### src/rtl/dsi_pkg.sv
// Shared types, constants and the header ECC function for the DSI packet assembler.
package dsi_pkg;

  typedef enum logic [1:0] {
    StIdle,
    StHeader,
    StPayload,
    StCrcTail
  } dsi_state_e;

  localparam logic [5:0]  DT_DCS_SHORT_WR0 = 6'h05;
  localparam logic [5:0]  DT_DCS_LONG_WR   = 6'h39;
  localparam logic [15:0] CRC_INIT         = 16'hFFFF;
  localparam logic [15:0] CRC_POLY_REFL    = 16'h8408;

  // MIPI DSI 6-bit Hamming ECC over the 24 header bits.
  function automatic logic [5:0] dsi_ecc(input logic [23:0] d);
    logic [5:0] p;
    p[0] = d[0] ^ d[1] ^ d[2] ^ d[4] ^ d[5] ^ d[7] ^ d[10] ^ d[11] ^ d[13] ^ d[16] ^ d[20] ^
           d[21] ^ d[22] ^ d[23];
    p[1] = d[0] ^ d[1] ^ d[3] ^ d[4] ^ d[6] ^ d[8] ^ d[10] ^ d[12] ^ d[14] ^ d[17] ^ d[20] ^
           d[21] ^ d[22] ^ d[23];
    p[2] = d[0] ^ d[2] ^ d[3] ^ d[5] ^ d[6] ^ d[9] ^ d[11] ^ d[12] ^ d[15] ^ d[18] ^ d[20] ^
           d[21] ^ d[22];
    p[3] = d[1] ^ d[2] ^ d[3] ^ d[7] ^ d[8] ^ d[9] ^ d[13] ^ d[14] ^ d[15] ^ d[19] ^ d[20] ^
           d[21] ^ d[23];
    p[4] = d[4] ^ d[5] ^ d[6] ^ d[7] ^ d[8] ^ d[9] ^ d[16] ^ d[17] ^ d[18] ^ d[19] ^ d[20] ^
           d[22] ^ d[23];
    p[5] = d[10] ^ d[11] ^ d[12] ^ d[13] ^ d[14] ^ d[15] ^ d[16] ^ d[17] ^ d[18] ^ d[19] ^
           d[21] ^ d[22] ^ d[23];
    return p;
  endfunction

endpackage

### src/rtl/dsi_crc16.sv
// Combinational CRC-16 (reflected 0x8408) step over up to four bytes, LSB first.
module dsi_crc16
  import dsi_pkg::*;
(
  input  logic [15:0] crc_in,
  input  logic [31:0] data,
  input  logic [3:0]  byte_en,
  output logic [15:0] crc_out
);

  logic [15:0] c;

  always_comb begin
    c = crc_in;
    for (int b = 0; b < 4; b++) begin
      if (byte_en[b]) begin
        for (int i = 0; i < 8; i++) begin
          c = (c[0] ^ data[8*b+i]) ? ((c >> 1) ^ CRC_POLY_REFL) : (c >> 1);
        end
      end
    end
    crc_out = c;
  end

endmodule

### src/rtl/dsi_packet_assembler.sv
// Builds DSI short/long packets (header, payload pass-through, CRC tail) for a lanes controller.
module dsi_packet_assembler
  import dsi_pkg::*;
(
  input  logic        clk_sys,
  input  logic        rst,
  input  logic        pkt_valid,
  output logic        pkt_ready,
  input  logic        pkt_long,
  input  logic [1:0]  pkt_vc,
  input  logic [5:0]  pkt_data_type,
  input  logic [15:0] pkt_word_count,
  input  logic [31:0] pld_data,
  input  logic        pld_valid,
  output logic        pld_ready,
  output logic [31:0] iface_write_data,
  output logic [3:0]  iface_write_strb,
  output logic        iface_write_rqst,
  output logic        iface_last_word,
  input  logic        iface_data_rqst,
  output logic        busy,
  output logic        data_underflow
);

  dsi_state_e  state_q, state_d;
  logic        long_q;
  logic [1:0]  vc_q;
  logic [5:0]  dt_q;
  logic [15:0] wc_q;
  logic [15:0] remain_q;
  logic [15:0] crc_q;
  logic        tail_two_q;

  logic [15:0] crc_nx;
  logic        final_word;
  logic [2:0]  k;
  logic [3:0]  byte_mask;
  logic [3:0]  crc_en;
  logic [31:0] pld_masked;
  logic        pld_xfer;
  logic [23:0] hdr24;

  assign final_word = (remain_q <= 16'd4);
  assign k          = final_word ? remain_q[2:0] : 3'd4;
  assign pld_xfer   = (state_q == StPayload) && pld_valid && iface_data_rqst;
  assign hdr24      = {wc_q, vc_q, dt_q};
  assign crc_en     = (state_q == StPayload) ? byte_mask : 4'h0;

  always_comb begin
    case (k)
      3'd1:    byte_mask = 4'h1;
      3'd2:    byte_mask = 4'h3;
      3'd3:    byte_mask = 4'h7;
      default: byte_mask = 4'hF;
    endcase
  end

  // Bytes past the payload length in the last word are zeroed, never forwarded.
  always_comb begin
    for (int b = 0; b < 4; b++) begin
      pld_masked[8*b +: 8] = byte_mask[b] ? pld_data[8*b +: 8] : 8'h00;
    end
  end

  dsi_crc16 u_crc16 (
    .crc_in  (crc_q),
    .data    (pld_masked),
    .byte_en (crc_en),
    .crc_out (crc_nx)
  );

  always_ff @(posedge clk_sys or posedge rst) begin
    if (rst) begin
      state_q <= StIdle;
    end else begin
      state_q <= state_d;
    end
  end

  always_comb begin
    state_d = state_q;
    case (state_q)
      StIdle: begin
        if (pkt_valid) state_d = StHeader;
      end
      StHeader: begin
        if (iface_data_rqst) begin
          if (!long_q)            state_d = StIdle;
          else if (wc_q == 16'd0) state_d = StCrcTail;
          else                    state_d = StPayload;
        end
      end
      StPayload: begin
        if (pld_xfer && final_word) begin
          state_d = (k <= 3'd2) ? StIdle : StCrcTail;
        end
      end
      StCrcTail: begin
        if (iface_data_rqst) state_d = StIdle;
      end
      default: state_d = StIdle;
    endcase
  end

  always_comb begin
    pkt_ready        = 1'b0;
    pld_ready        = 1'b0;
    iface_write_data = 32'h0;
    iface_write_strb = 4'h0;
    iface_write_rqst = 1'b0;
    iface_last_word  = 1'b0;
    data_underflow   = 1'b0;
    busy             = (state_q != StIdle);
    case (state_q)
      StIdle: pkt_ready = 1'b1;
      StHeader: begin
        iface_write_rqst = 1'b1;
        iface_write_strb = 4'hF;
        iface_write_data = {2'b00, dsi_ecc(hdr24), hdr24};
        iface_last_word  = !long_q;
      end
      StPayload: begin
        pld_ready        = iface_data_rqst;
        iface_write_rqst = pld_valid;
        iface_write_data = pld_data;
        data_underflow   = iface_data_rqst && !pld_valid;
        if (pld_valid) begin
          iface_write_strb = 4'hF;
          if (final_word) begin
            case (k)
              3'd1: begin
                iface_write_data = {8'h00, crc_nx, pld_masked[7:0]};
                iface_write_strb = 4'h7;
                iface_last_word  = 1'b1;
              end
              3'd2: begin
                iface_write_data = {crc_nx, pld_masked[15:0]};
                iface_last_word  = 1'b1;
              end
              3'd3:    iface_write_data = {crc_nx[7:0], pld_masked[23:0]};
              default: iface_write_data = pld_masked;
            endcase
          end
        end
      end
      StCrcTail: begin
        iface_write_rqst = 1'b1;
        iface_last_word  = 1'b1;
        if (tail_two_q) begin
          iface_write_data = {16'h0, crc_q};
          iface_write_strb = 4'h3;
        end else begin
          iface_write_data = {24'h0, crc_q[15:8]};
          iface_write_strb = 4'h1;
        end
      end
      default: ;
    endcase
  end

  always_ff @(posedge clk_sys or posedge rst) begin
    if (rst) begin
      long_q     <= 1'b0;
      vc_q       <= 2'b0;
      dt_q       <= 6'b0;
      wc_q       <= 16'h0;
      remain_q   <= 16'h0;
      crc_q      <= CRC_INIT;
      tail_two_q <= 1'b0;
    end else begin
      case (state_q)
        StIdle: begin
          if (pkt_valid) begin
            long_q <= pkt_long;
            vc_q   <= pkt_vc;
            dt_q   <= pkt_data_type;
            wc_q   <= pkt_word_count;
          end
        end
        StHeader: begin
          crc_q <= CRC_INIT;
          if (iface_data_rqst) begin
            remain_q   <= long_q ? wc_q : 16'h0;
            tail_two_q <= 1'b1;
          end
        end
        StPayload: begin
          if (pld_xfer) begin
            remain_q   <= remain_q - {13'b0, k};
            crc_q      <= crc_nx;
            tail_two_q <= (k == 3'd4);
          end
        end
        default: ;
      endcase
    end
  end

endmodule

### config.mk
export PLATFORM = ihp-sg13g2
export DESIGN_NAME = dsi_packet_assembler
export DESIGN_NICKNAME = d
export VERILOG_FILES = /design/src/rtl/dsi_pkg.sv /design/src/rtl/dsi_crc16.sv /design/src/rtl/dsi_packet_assembler.sv
export SDC_FILE = /design/constraint.sdc
export NUM_CORES = 1
export LEC_CHECK = 0
export BUFFER_PORTS_ARGS = -buffer_cell sg13g2_buf_2
export CAP_MARGIN = 20
export CORE_MARGIN = 18
export CORE_UTILIZATION = 60
export CTS_BUF_LIST = sg13g2_buf_8
export DETAILED_ROUTE_END_ITERATION = 6
export PLACE_DENSITY = 0.8
export SETUP_SLACK_MARGIN = 0.5
export SLEW_MARGIN = 20
export SYNTH_ARGS = -nofsm -noshare
export SYNTH_HDL_FRONTEND = slang
export SYNTH_SLANG_ARGS = --single-unit
### constraint.sdc
create_clock -name clk_sys -period 3.09 [get_ports clk_sys]
set_clock_uncertainty 0.1 [all_clocks]
set_input_delay 0.1545 -clock clk_sys [delete_from_list [all_inputs] [get_ports clk_sys]]
set_output_delay 0.1545 -clock clk_sys [all_outputs]
set_load 0.03 [all_outputs]
### ihp-sg13g2_excerpts/config.mk
# Some lines of ihp-sg13g2/config.mk
# A value set with ?= is a default, which the design's own settings replace.
export DONT_USE_CELLS += \
sg13g2_lgcp_1 \
sg13g2_sighold \
sg13g2_slgcp_1 \
sg13g2_dfrbp_2
export IO_PLACER_V ?= Metal2
export IO_PLACER_H ?= Metal3
export CORE_MARGIN ?= 17.5
export PLACE_DENSITY ?= 0.65
export MIN_ROUTING_LAYER    ?= Metal2
export MAX_ROUTING_LAYER    ?= Metal5
### ihp-sg13g2_excerpts/tech.lef
# Some lines of ihp-sg13g2/lef/sg13g2_tech.lef
LAYER Metal2
  TYPE ROUTING ;
  DIRECTION VERTICAL ;
  PITCH 0.48 ;
  WIDTH 0.20 ;
END Metal2
LAYER Metal3
  TYPE ROUTING ;
  DIRECTION HORIZONTAL ;
  PITCH 0.42 ;
  WIDTH 0.20 ;
END Metal3
LAYER Metal4
  TYPE ROUTING ;
  DIRECTION VERTICAL ;
  PITCH 0.48 ;
  WIDTH 0.20 ;
END Metal4
LAYER Metal5
  TYPE ROUTING ;
  DIRECTION HORIZONTAL ;
  PITCH 0.42 ;
  WIDTH 0.20 ;
END Metal5
# Some lines of ihp-sg13g2/lef/sg13g2_stdcell.lef
SITE CoreSite
  CLASS CORE ;
  SIZE 0.48 BY 3.78 ;
END CoreSite
### ihp-sg13g2_excerpts/setRC.tcl
# Some lines of ihp-sg13g2/setRC.tcl
# kohm/um and pF/um, for estimates until the routed wires are extracted.
set_layer_rc -layer Metal2 -resistance 2.53519E-03 -capacitance 1.69121E-04
set_layer_rc -layer Metal3 -resistance 1.54329E-03 -capacitance 1.82832E-04
set_layer_rc -layer Metal4 -resistance 6.31424E-04 -capacitance 1.66454E-04
set_layer_rc -layer Metal5 -resistance 6.84051E-04 -capacitance 8.57431E-05
set_wire_rc -signal -resistance 2.07259E-03 -capacitance 1.73072E-04
set_wire_rc -clock -resistance 2.48603E-03 -capacitance 1.44812E-04
### ihp-sg13g2_excerpts/cells.lib
/* Parts of the Liberty data used for synthesis and timing (excerpt, values as in the source). It
   holds, for a selection of cell families, the type with the most instances after synthesis of run
   1. It also covers part of the worst setup path after layout of run 1. Delay tables are given for
   some arcs of that path, cut to the rows and columns near its slews and loads. Where several
   tables fit an arc's edges, the slowest sets its delay; tables that set no delay on this path are
   left out. Other cells, attributes and tables are omitted. */
/* ihp-sg13g2/lib/sg13g2_stdcell_typ_1p20V_25C.lib */
library (sg13g2_stdcell_typ_1p20V_25C) {
  delay_model : table_lookup;
  capacitive_load_unit (1,pf);
  leakage_power_unit : "1pW";
  time_unit : "1ns";
  voltage_unit : "1V";
  nom_temperature : 25;
  nom_voltage : 1.2;
  operating_conditions (sg13g2_stdcell_typ_1p20V_25C) {
    process : 1;
    temperature : 25;
    voltage : 1.2;
  }
  lu_table_template (TIMING_DELAY_7x7ds1) {
    variable_1 : input_net_transition;
    variable_2 : total_output_net_capacitance;
  }
  cell (sg13g2_a21o_1) {
    area : 12.7008;
    pin (X) {
      direction : "output";
      function : "((A1*A2)+B1)";
      max_capacitance : 0.3;
      timing () {
        related_pin : "A2";
        timing_sense : positive_unate;
        timing_type : combinational;
        when : "!B1";
        cell_fall (TIMING_DELAY_7x7ds1) {
          index_1 ("0.0186, 0.0966, 0.174");
          index_2 ("0.001, 0.0234");
          values ( \
            "0.100553, 0.165033", \
            "0.131804, 0.196942", \
            "0.153553, 0.220067" \
          );
        }
      }
    }
    pin (A1) {
      direction : "input";
      capacitance : 0.00271758;
    }
    pin (A2) {
      direction : "input";
      capacitance : 0.00280734;
    }
    pin (B1) {
      direction : "input";
      capacitance : 0.00263163;
    }
  }
  cell (sg13g2_buf_1) {
    area : 7.2576;
    pin (X) {
      direction : "output";
      function : "A";
      max_capacitance : 0.3;
      timing () {
        related_pin : "A";
        timing_sense : positive_unate;
        timing_type : combinational;
        cell_rise (TIMING_DELAY_7x7ds1) {
          index_1 ("0.0186, 0.0966, 0.174");
          index_2 ("0.001, 0.0234, 0.039");
          values ( \
            "0.0497009, 0.115315, 0.158891", \
            "0.0829743, 0.149228, 0.192875", \
            "0.103788, 0.170779, 0.214343" \
          );
        }
      }
    }
    pin (A) {
      direction : "input";
      capacitance : 0.00226339;
    }
  }
  cell (sg13g2_dfrbpq_1) {
    area : 48.9888;
    pin (Q) {
      direction : "output";
      function : "IQ";
      max_capacitance : 0.3;
      timing () {
        related_pin : "CLK";
        timing_sense : non_unate;
        timing_type : rising_edge;
        cell_rise (TIMING_DELAY_7x7ds1) {
          index_1 ("0.0186, 0.0966");
          index_2 ("0.001, 0.0234, 0.039");
          values ( \
            "0.156312, 0.221556, 0.264872", \
            "0.193883, 0.259702, 0.303134" \
          );
        }
      }
    }
    pin (CLK) {
      direction : "input";
      capacitance : 0.00276968;
    }
    pin (D) {
      direction : "input";
      capacitance : 0.00141962;
    }
    pin (RESET_B) {
      direction : "input";
      capacitance : 0.00508666;
    }
    ff (IQ,IQN) {
      clear : "RESET_B'";
      clocked_on : "CLK";
      next_state : "D";
    }
  }
  cell (sg13g2_nand2_1) {
    area : 7.2576;
    cell_leakage_power : 81.2456;
    pin (Y) {
      direction : "output";
      function : "!(A*B)";
      max_capacitance : 0.3;
    }
    pin (A) {
      direction : "input";
      capacitance : 0.00288593;
    }
    pin (B) {
      direction : "input";
      capacitance : 0.00297812;
    }
  }
  cell (sg13g2_o21ai_1) {
    area : 9.072;
    cell_leakage_power : 126.64;
    pin (Y) {
      direction : "output";
      function : "!((A1+A2)*B1)";
      max_capacitance : 0.3;
    }
    pin (A1) {
      direction : "input";
      capacitance : 0.00337155;
    }
    pin (A2) {
      direction : "input";
      capacitance : 0.0033406;
    }
    pin (B1) {
      direction : "input";
      capacitance : 0.00320963;
    }
  }
  cell (sg13g2_xnor2_1) {
    area : 14.5152;
    cell_leakage_power : 194.767;
    pin (Y) {
      direction : "output";
      function : "!(A^B)";
      max_capacitance : 0.3;
      timing () {
        related_pin : "A";
        timing_sense : non_unate;
        timing_type : combinational;
        cell_rise (TIMING_DELAY_7x7ds1) {
          index_1 ("0.0186, 0.0966, 0.174");
          index_2 ("0.001, 0.0234");
          values ( \
            "0.0543961, 0.186415", \
            "0.0819378, 0.218583", \
            "0.0990472, 0.246367" \
          );
        }
      }
    }
    pin (A) {
      direction : "input";
      capacitance : 0.00562179;
    }
    pin (B) {
      direction : "input";
      capacitance : 0.00508831;
    }
  }
}
=== The excerpt's cells in the synthesized netlist of run 1 ===
{| class="wikitable"
|+ Instances and area
! cell type !! count !! area of all instances (µm²)
|-
| nand2_1 || 125 || 907.2
|-
| o21ai_1 || 120 || 1,088.6
|-
| xnor2_1 || 118 || 1,712.8
|-
| buf_1 || 76 || 551.6
|-
| dfrbpq_1 || 60 || 2,939.3
|-
| a21o_1 || 19 || 241.3
|-
| types not in the excerpt (29) || 509 || 5,683.0
|-
| all cells || 1,027 || 13,123.9
|}

=== Slew, load and delay along the final worst setup path of run 1 ===
With extracted wires. A load is pins plus wire; the timer also models wire resistance, so a delay can differ from the table's value at that load.

* Path type: reg2out
* Clock arrival at the launching flip-flop: 0.2260 ns

{| class="wikitable"
|+ Arcs
! cell type !! pins !! edge in and out !! input wire delay (ns) !! slew at the input (ns) !! load (pF) !! arc delay (ns)
|-
| dfrbpq_1 || CLK->Q || rise->rise || 0.0000 || 0.0297 || 0.0331 || 0.2537
|-
| xnor2_1 || B->Y || rise->rise || 0.0005 || 0.1397 || 0.0100 || 0.1458
|-
| buf_1 || A->X || rise->rise || 0.0000 || 0.1232 || 0.0104 || 0.1181
|-
| xnor2_1 || B->Y || rise->fall || 0.0001 || 0.0534 || 0.0040 || 0.0668
|-
| o21ai_1 || A2->Y || fall->rise || 0.0000 || 0.0602 || 0.0185 || 0.2000
|-
| xor2_1 || A->X || rise->rise || 0.0003 || 0.2112 || 0.0086 || 0.1875
|-
| buf_2 || A->X || rise->rise || 0.0002 || 0.1106 || 0.0221 || 0.1306
|-
| buf_8 || A->X || rise->rise || 0.0004 || 0.0570 || 0.0213 || 0.0824
|-
| buf_8 || A->X || rise->rise || 0.0003 || 0.0254 || 0.0119 || 0.0634
|-
| xor2_1 || A->X || rise->rise || 0.0002 || 0.0198 || 0.0091 || 0.1208
|-
| buf_1 || A->X || rise->rise || 0.0001 || 0.0999 || 0.0081 || 0.1049
|-
| nor2_2 || B->Y || rise->fall || 0.0001 || 0.0440 || 0.0103 || 0.0402
|-
| xnor2_1 || A->Y || fall->rise || 0.0001 || 0.0439 || 0.0043 || 0.0832
|-
| buf_2 || A->X || rise->rise || 0.0000 || 0.0789 || 0.0259 || 0.1231
|-
| xor2_1 || A->X || rise->rise || 0.0011 || 0.0634 || 0.0151 || 0.1768
|-
| xnor2_1 || B->Y || rise->fall || 0.0002 || 0.1486 || 0.0077 || 0.1130
|-
| a21o_1 || A2->X || fall->fall || 0.0001 || 0.0682 || 0.0136 || 0.1568
|-
| a221oi_1 || A1->Y || fall->rise || 0.0002 || 0.0581 || 0.0050 || 0.1569
|-
| o21ai_1 || A1->Y || rise->fall || 0.0000 || 0.1362 || 0.0033 || 0.0932
|-
| buf_2 || A->X || fall->fall || 0.0000 || 0.0518 || 0.0359 || 0.1232
|}

* Data arrival time: 2.7710 ns
* Data required time: 2.8355 ns
* Path slack: 0.0645 ns

==> flow_metrics.py, run 1 <==
metrics = {
    "status": {
        "status": "complete, but fails checks",
        "violations": "fanout limit",
    },
    "timing": {
        "setup_viol": 0,
        "fin_crit_ns": 3.026,
        "drv_fanout": 1,
        "rsz0062_at_grt": "yes",
        "slew_viol_final": 0,
        "worst_slew_pin_slew_ns": 0.4076,
        "max_freq_ghz": 0.3305,
        "hold_viol": 0,
        "period_share_pct": 97.91,
        "max_slew_margin_pct": 83.75,
        "fin_setup_tns_ns": 0,
    },
    "floorplan": {
        "io_pins": 104,
        "fp.coreArea_mm2": 0.02117,
        "fp.dieH_um": 183.9,
        "die_x_um": 183.9,
        "num_rows": 38,
        "die-area_mm2": 0.03382,
        "n_tap_cell": 0,
        "start_util_pct": 62.01,
    },
    "placed_design": {
        "dp_hpwl_um": 29420,
        "io_buffers": 103,
        "place_congestion": 0.5754,
    },
    "critical_path": {
        "cp.depth": 19,
        "path_delay_family": "XOR/XNOR gates",
        "critical_path_class": "flop to output port",
        "worst_ep_required_time_ns": 2.84,
        "crit_arrival_ns": 2.77,
        "r2r-start": "crc_q[3]",
        "critPathMaxFanout": 5,
        "slowest_delay_ns": 0.25,
        "startpoint": "crc_q[3]",
        "cp-start-kind": "flop",
        "endpoint": "iface_write_data[17]",
        "crit_top_cell": "xnor2_1",
        "crit_buf_inv": 7,
        "ff2ff_path_depth": 21,
        "rrSetupSlack_ns": 0.10,
        "crit_chain": "xnor2_1 -> buf_1 -> xnor2_1 -> o21ai_1 -> xor2_1 -> buf_2 -> buf_8 -> buf_8 -> xor2_1 -> buf_1 -> nor2_2 -> xnor2_1 -> buf_2 -> xor2_1 -> xnor2_1 -> a21o_1 -> a221oi_1 -> o21ai_1 -> buf_2",
        "worst_setup_path_end_kind": "output port",
        "reg2reg_to": "crc_q[1]",
        "slowest_stage": "dfrbpq_1",
    },
    "global_route": {
        "grt_usage_pct": 15.32,
        "grt_pass1_vias": 8177,
        "grt.overflow.total": 0,
        "grt_pass1_wl_um": 58400,
        "grt_max_degree": 17,
        "antenna_found_initial": 0,
    },
    "detailed_routing": {
        "routed_wl_um": 40410,
        "via_per_inst": 6.931,
        "drt-pass1-iter-count": 5,
        "drtIter0Drc": 1003,
        "drc": 0,
        "vias": 9073,
        "postRouteAntennaNets": 0,
        "detail_route.wl_per_cell_um": 30.87,
    },
    "hold_path": {
        "hold_path.class": "primary input to flop",
        "worstHoldStart": "pkt_long",
    },
    "logic_synthesis": {
        "synth_comb_area_leader": "simple AND/OR/NAND/NOR gates",
        "synth_fp_nets": 1089,
        "synth_area_leader_cell": "dfrbpq_1",
        "synth.most_common_cell": "nand2_1",
        "avgSynthCellArea_um2": 12.78,
        "syn_area_mm2": 0.01313,
        "yosysUniqueCellTypes": 35,
        "synth_cells": 1027,
        "synth_xor_area_share_pct": 18.36,
        "ys.flop_type": "dfrbpq_1",
        "muxShareOfSynthArea_pct": 6.788,
        "yosys-top-cells-count": "125 x nand2_1, 120 x o21ai_1, 118 x xnor2_1",
        "ys.warnings.count": 1,
        "netlist.area_leader.share_pct": 22.40,
        "yosysSeqAreaShare_pct": 22.40,
        "synth.area.top_cells": "dfrbpq_1 22%, xnor2_1 13%, o21ai_1 8.3%",
        "ys_ff_latch": 60,
        "synth_compound_area_share_pct": 18.10,
        "synth_simple_gate_area_share_pct": 26.52,
    },
    "final_layout": {
        "fin_nets": 1369,
        "num_antenna_cells": 0,
        "areaGrowthSynthToFinish_pct": 23.89,
        "fill_cells": 933,
        "drive_above_1_share_pct": 19.94,
    },
    "clock_network": {
        "numCtsBuffers": 17,
        "htree_levels": 4,
        "clk-insertion-delay-late_ns": 0.23,
        "cts_sinks": 60,
        "tritoncts": "done",
        "root_buffer": "buf_8",
        "cts_buffer_depth": 2,
        "path_clk_slew_ns": 0.03,
    },
    "job": {
        "maxCapViolCount": 0,
    },
}
## worst min-delay path by stage
stage / to / slack (ns) / cells after the start
floorplan: remain_q[7] / 0.18 / 2
global placement: tail_two_q / 0.19 / 2
detailed placement: tail_two_q / 0.20 / 2
CTS: wc_q[6] / 0.008 / 2
global route: wc_q[10] / 0.001 / 2
finish: long_q / 0.02 / 2
## what timing repair did
item	4_1_cts	5_1_grt
hold endpoints to repair	0	2
setup endpoints to repair	40	40
setup buffers	106	42
hold buffers	0	2
pin swaps	79	84
gates resized for setup	64	76
## metal layers
layer	up-vias	track usage, %	routed length, um
Metal2	4105	39.06	18130
Metal3	823	21.97	16070
Metal1	4125	-	-
Metal5	-	0	130
Metal4	20	2.544	6077
## layout by cell type, fill, tap and decap left out, drive strengths merged, types with 41 or more instances in the layout
master / n
buf: 378
nand2: 126
o21ai: 120
xnor2: 118
dfrbpq: 60
nor2: 58
a21oi: 51
mux2: 49
xor2: 48
nand3: 41
## cell type report
class                      instances  area [um^2]  share of cell area, %
timing repair buffer             363         3344                  20.56
inverter                          20        108.9                 0.6695
sequential                        60         2959                  18.20
multi-input combinational        845         9426                  57.97
clock inverter                     4        21.77                 0.1339
clock buffer                      17        401.0                  2.466
## sequential cells by signal, indices dropped and copies added, names as in the netlist
| register | cells |
|---|---|
| remain_q | 16 |
| long_q | 1 |
| wc_q | 16 |
| state_q | 2 |
| crc_q | 16 |
| dt_q | 6 |
| tail_two_q | 1 |
| vc_q | 2 |
## worst reg2reg max path: stages, from the launching register on
cell and delay [ns]:
dfrbpq_1 0.25, xnor2_1 0.15, buf_1 0.12, xnor2_1 0.07, o21ai_1 0.20, xor2_1 0.19, buf_2 0.13, buf_8 0.08
buf_8 0.06, xor2_1 0.12, or4_1 0.12, nand3b_1 0.15, xor2_1 0.13, o21ai_1 0.09, buf_2 0.12, buf_1 0.08
buf_1 0.07, xnor2_1 0.09, xnor2_1 0.11, buf_2 0.12, xnor2_1 0.13, a21o_1 0.17
## stage by stage
stage,worst slack [ns],util (%),hold WS (ns),area [um^2],instances
floorplan,0.5064,-,0.1774,13130,1027
global placement,0.1328,65.88,0.1942,13940,1138
detailed placement,0.05275,65.88,0.1986,13940,1138
CTS,0.1691,73.25,0.007677,15500,1265
global route,-0.08991,76.82,0.0009615,16260,1309
finish,0.06447,76.82,0.01802,16260,1309
## kinds of logic (layout without fill, tap and decap cells)
logic type | Yosys count | after routing
xor+xnor | 166 | 166
mux | 49 | 49
simple gates | 390 | 390
compound gates | 240 | 240
flops | 60 | 60
buf+inv | 122 | 404
Power of run 1 is not shown: default switching activity piles up to over one toggle a cycle in this logic, so the estimate is an artifact.
==> run 2, diff against run 1 <==
==> constraint.sdc (replaced) <==
create_clock -name clk_sys -period 3.09 [get_ports clk_sys]
set_clock_uncertainty 0.1 [all_clocks]
set_input_delay 0.618 -clock clk_sys [delete_from_list [all_inputs] [get_ports clk_sys]]
set_output_delay 0.618 -clock clk_sys [all_outputs]
set_load 0.03 [all_outputs]
==> flow_metrics.py, run 2 (synthesis results as in run 1) <==
metrics = {
    "timing": {
        "period_share_pct": 121.8,
        "setup_viol": 29,
        "fin_crit_ns": 3.763,
        "worst_slew_pin_slew_ns": 0.3741,
        "hold_viol": 0,
        "max_freq_ghz": 0.2657,
        "slew_viol_final": 0,
        "max_slew_margin_pct": 85.08,
        "fin_ws_ns": -0.6730,
        "rsz0062_at_grt": "yes",
        "drv_fanout": 1,
    },
    "hold_path": {
        "worstHoldStart": "dt_q[1]",
        "hold_path.class": "flop to flop",
    },
    "floorplan": {
        "start_util_pct": 62.01,
        "fp.dieH_um": 183.9,
        "fp.coreArea_mm2": 0.02117,
        "io_pins": 104,
        "die-area_mm2": 0.03382,
        "n_tap_cell": 0,
        "die_x_um": 183.9,
        "num_rows": 38,
    },
    "critical_path": {
        "crit_top_cell": "buf_1",
        "cp-start-kind": "primary input",
        "slowest_delay_ns": 0.28,
        "worst_setup_path_end_kind": "flop",
        "worst_ep_required_time_ns": 3.08,
        "critical_path_class": "primary input to flop",
        "r2r-start": "remain_q[8]",
        "crit_arrival_ns": 3.76,
        "slowest_stage": "a221oi_1",
        "critPathMaxFanout": 5,
        "startpoint": "pld_data[4]",
    },
    "detailed_routing": {
        "dr_wl_metal4_um": 7667,
        "drc": 0,
        "dr_wl_metal3_um": 16930,
        "via_per_inst": 6.920,
        "drt-pass1-iter-count": 4,
        "vias": 9799,
        "top_layer": "Metal5",
        "detail_route.wl_per_cell_um": 31.28,
        "metal2Wirelength_um": 19380,
        "routed_wl_um": 44290,
        "postRouteAntennaNets": 0,
        "drtIter0Drc": 1288,
    },
    "clock_network": {
        "cts_sinks": 60,
        "cts_buffer_depth": 2,
        "htree_levels": 4,
        "path_clk_slew_ns": 0.03,
        "root_buffer": "buf_8",
        "numCtsBuffers": 17,
        "tritoncts": "done",
        "clk-insertion-delay-late_ns": 0.22,
    },
    "final_layout": {
        "mostFrequentLayoutCells": "304 x buf_1, 139 x buf_2, 120 x o21ai_1",
        "top_regs": "crc_q: 16 flops, remain_q: 16 flops, wc_q: 16 flops",
        "fin_nets": 1476,
        "ff_latch_area_mm2": 0.002941,
        "final_common_cell": "buf_1",
        "drive_above_1_share_pct": 17.66,
        "areaGrowthSynthToFinish_pct": 29.96,
        "final_util_pct": 80.58,
        "num_antenna_cells": 0,
        "fill_cells": 835,
        "multiInputGateArea_mm2": 0.009411,
    },
    "global_route": {
        "grt_usage_pct": 16.65,
        "antenna_found_initial": 0,
        "grt.overflow.total": 0,
        "grt_pass1_wl_um": 63640,
        "grt_pass1_vias": 8676,
        "grt_max_degree": 17,
    },
    "placed_design": {
        "io_buffers": 103,
        "dp_hpwl_um": 31900,
        "place_congestion": 0.5959,
    },
    "status": {
        "violations": "fanout limit, setup timing",
        "status": "complete, but fails checks",
    },
    "job": {
        "maxCapViolCount": 0,
    },
}
run 2: cell types whose count changed in the layout (fill, tap and decap cells not counted), sizes merged:
cell / previous run / this run
dlygate4sd3: 2 / 0
buf: 378 / 487
run 2: final cells by class:
cell class / count / share of cell area, %
clock buffer: 17 / 2.351
clock inverter: 4 / 0.1276
inverter: 20 / 0.6701
multi-input combinational: 845 / 55.17
sequential: 60 / 17.24
timing repair buffer: 470 / 24.43
run 2: timing repair:
item                                    in CTS  in global routing
setup buffers                               67                 26
hold endpoints to repair                     0                  0
hold buffers                                 0                  0
endpoints found under the setup margin      40                 42
gates cloned                                 0                  0
resized for setup                           73                 36
pin swaps                                   82                 40
run 2: stage by stage:
step | worst slack [ns] | area, um^2 | TNS, ns | hold WS (ns) | std cells
2_1_floorplan | -0.3143 | 13200 | -1.988 | 0.1774 | 1027
3_3_place_gp | -0.3877 | 15280 | -7.572 | 0.2201 | 1302
3_5_place_dp | -0.4706 | 15280 | -9.510 | 0.2226 | 1302
4_1_cts | -0.3567 | 16680 | -7.099 | 0.2643 | 1390
5_1_grt | -0.8093 | 17060 | -19.18 | 0.2827 | 1416
6_report | -0.6730 | 17060 | -14.00 | 0.2610 | 1416
run 2: critical path, delay by kind of cell:
kind                      cells  cell delay [ns]
AOI/OAI and AO/OA             4             0.67
xor gates and xnor gates      2             0.30
and+or+nand+nor               6             0.68
muxes                         1             0.13
buffers and inverters        16             1.36
run 2: final timing paths:
| kind | cells after the start | slack, ns | end |
|---|---|---|---|
| max in group asynchronous | 5 | 1.41 | vc_q[1] |
| worst max register to register | 28 | -0.55 | crc_q[6] |
| worst min register to register | 1 | 0.26 | dt_q[1] |
| worst min-delay path | 1 | 0.26 | dt_q[1] |
| min in group asynchronous | 2 | 0.60 | wc_q[3] |
| worst max-delay path | 29 | -0.67 | crc_q[6] |
run 2: layer usage:
layer / vias up / global-route usage, %
Metal5: - / 0
Metal1: 4349 / -
Metal3: 1006 / 23.09
Metal4: 50 / 2.184
Metal2: 4394 / 44.01
Power of run 2 is left out for the same reason.
==> run 3, diff against run 2 <==
- RECOVER_POWER: unset -> 50
==> flow_metrics.py, run 3 (synthesis results as in run 1) <==
metrics = {
    "critical_path": {
        "path_delay_family": "buffers and inverters",
        "crit_top_cell": "buf_1",
        "critical_path_class": "primary input to flop",
        "crit_arrival_ns": 3.75,
        "cp-start-kind": "primary input",
        "critPathMaxFanout": 5,
        "worst_ep_required_time_ns": 3.08,
        "rrSetupSlack_ns": -0.55,
        "crit_buf_inv": 16,
        "slowest_delay_ns": 0.28,
        "slowest_stage": "a221oi_1",
        "worst_setup_path_end_kind": "flop",
    },
    "timing": {
        "rsz0062_at_grt": "yes",
        "max_freq_ghz": 0.2659,
        "drv_fanout": 1,
        "slew_viol_final": 0,
        "period_share_pct": 121.7,
        "worst_slew_pin_slew_ns": 0.3789,
        "fin_crit_ns": 3.761,
        "setup_viol": 29,
        "max_slew_margin_pct": 84.89,
        "fin_ws_ns": -0.6707,
        "hold_viol": 0,
    },
    "global_route": {
        "grt_max_degree": 17,
        "grt_pass1_vias": 8676,
        "antenna_found_initial": 0,
        "grt.overflow.total": 0,
        "grt_usage_pct": 16.65,
        "grt_pass1_wl_um": 63640,
    },
    "floorplan": {
        "die-area_mm2": 0.03382,
        "fp.coreArea_mm2": 0.02117,
        "start_util_pct": 62.01,
        "io_pins": 104,
        "die_x_um": 183.9,
        "fp.dieH_um": 183.9,
        "num_rows": 38,
        "n_tap_cell": 0,
    },
    "placed_design": {
        "post-place-cells": 1302,
        "dpl_cell_area_mm2": 0.01528,
        "place_congestion": 0.5959,
        "io_buffers": 103,
        "place_ws_ns": -0.4706,
        "dp_hpwl_um": 31900,
    },
    "final_layout": {
        "num_antenna_cells": 0,
        "mostFrequentLayoutCells": "305 x buf_1, 138 x buf_2, 120 x o21ai_1",
        "final_common_cell": "buf_1",
        "areaGrowthSynthToFinish_pct": 29.94,
        "stdcell_count": 1416,
        "top_regs": "crc_q: 16 flops, remain_q: 16 flops, wc_q: 16 flops",
        "fin_area_mm2": 0.01706,
        "fin_nets": 1476,
        "drive_above_1_share_pct": 17.58,
        "fill_cells": 836,
    },
    "status": {
        "status": "complete, but fails checks",
        "violations": "fanout limit, setup timing",
    },
    "detailed_routing": {
        "drc": 0,
        "drtIter0Drc": 1271,
        "postRouteAntennaNets": 0,
        "drt-pass1-iter-count": 5,
        "detail_route.wl_per_cell_um": 31.18,
        "vias": 9791,
        "routed_wl_um": 44150,
        "via_per_inst": 6.915,
    },
    "hold_path": {
        "hold_path.class": "flop to flop",
    },
    "clock_network": {
        "clk-insertion-delay-late_ns": 0.22,
        "path_clk_slew_ns": 0.03,
        "cts_hold_buffers": 0,
        "root_buffer": "buf_8",
        "htree_levels": 4,
        "cts_buffer_depth": 2,
        "tritoncts": "done",
        "cts_sinks": 60,
        "numCtsBuffers": 17,
    },
    "job": {
        "maxCapViolCount": 0,
    },
}
[run 3: cell count changes in the layout (fill, tap and decap cells not counted)]
cell   change
buf_1      +1
buf_2      -1
[run 3: routing by layer]
metal,vias to the layer above,track usage (%),wire [um],part of all wire [%]
Metal1,4352,-,-,-
Metal4,41,2.184,7701,17
Metal5,-,0,263,0.60
Metal3,1008,23.09,16890,38
Metal2,4390,44.01,19290,44
[run 3: area by class of cell]
cell class	count	area [um^2]	share of cell area (%)
clock buffers	17	401.0	2.351
multi-input cells	845	9411	55.18
inverters	20	114.3	0.6702
repair buffers	470	4166	24.43
flip-flops and latches	60	2941	17.24
clock inverters	4	21.77	0.1277
[run 3: worst paths after layout]
check,from,to,cells past startpoint
hold reg to reg,dt_q[1],dt_q[1],1
setup / recovery,pld_data[4],crc_q[6],29
hold / removal,dt_q[1],dt_q[1],1
max in group asynchronous,rst,vc_q[1],5
min in group asynchronous,rst,wc_q[3],2
setup reg to reg,remain_q[8],crc_q[6],28
[run 3: timing repair]
item / in CTS / in global routing
cloned: 0 / 0
pin swaps: 82 / 40
setup endpoints to repair: 40 / 42
setup buffers: 67 / 26
gates resized for setup: 73 / 36
[run 3: worst register-to-register path: cells and delay by family (launching register included)]
| kind | cells | stage delay, ns |
|---|---|---|
| muxes | 1 | 0.13 |
| AOI/OAI and AO/OA | 5 | 0.73 |
| and+or+nand+nor | 7 | 1.05 |
| DFF | 1 | 0.19 |
| buffers and inverters | 15 | 1.32 |
[run 3: metrics by stage]
| stage | utilization (%) | setup TNS, ns | hold slack, ns |
|---|---|---|---|
| after global placement | 72.17 | -7.572 | 0.2201 |
| after global routing | 80.58 | -19.18 | 0.2827 |
| after detailed placement | 72.17 | -9.510 | 0.2226 |
| after CTS | 78.82 | -7.099 | 0.2643 |
| final | 80.58 | -13.81 | 0.2612 |
| after floorplan | - | -1.988 | 0.1774 |
Power of run 3 is left out for the same reason.
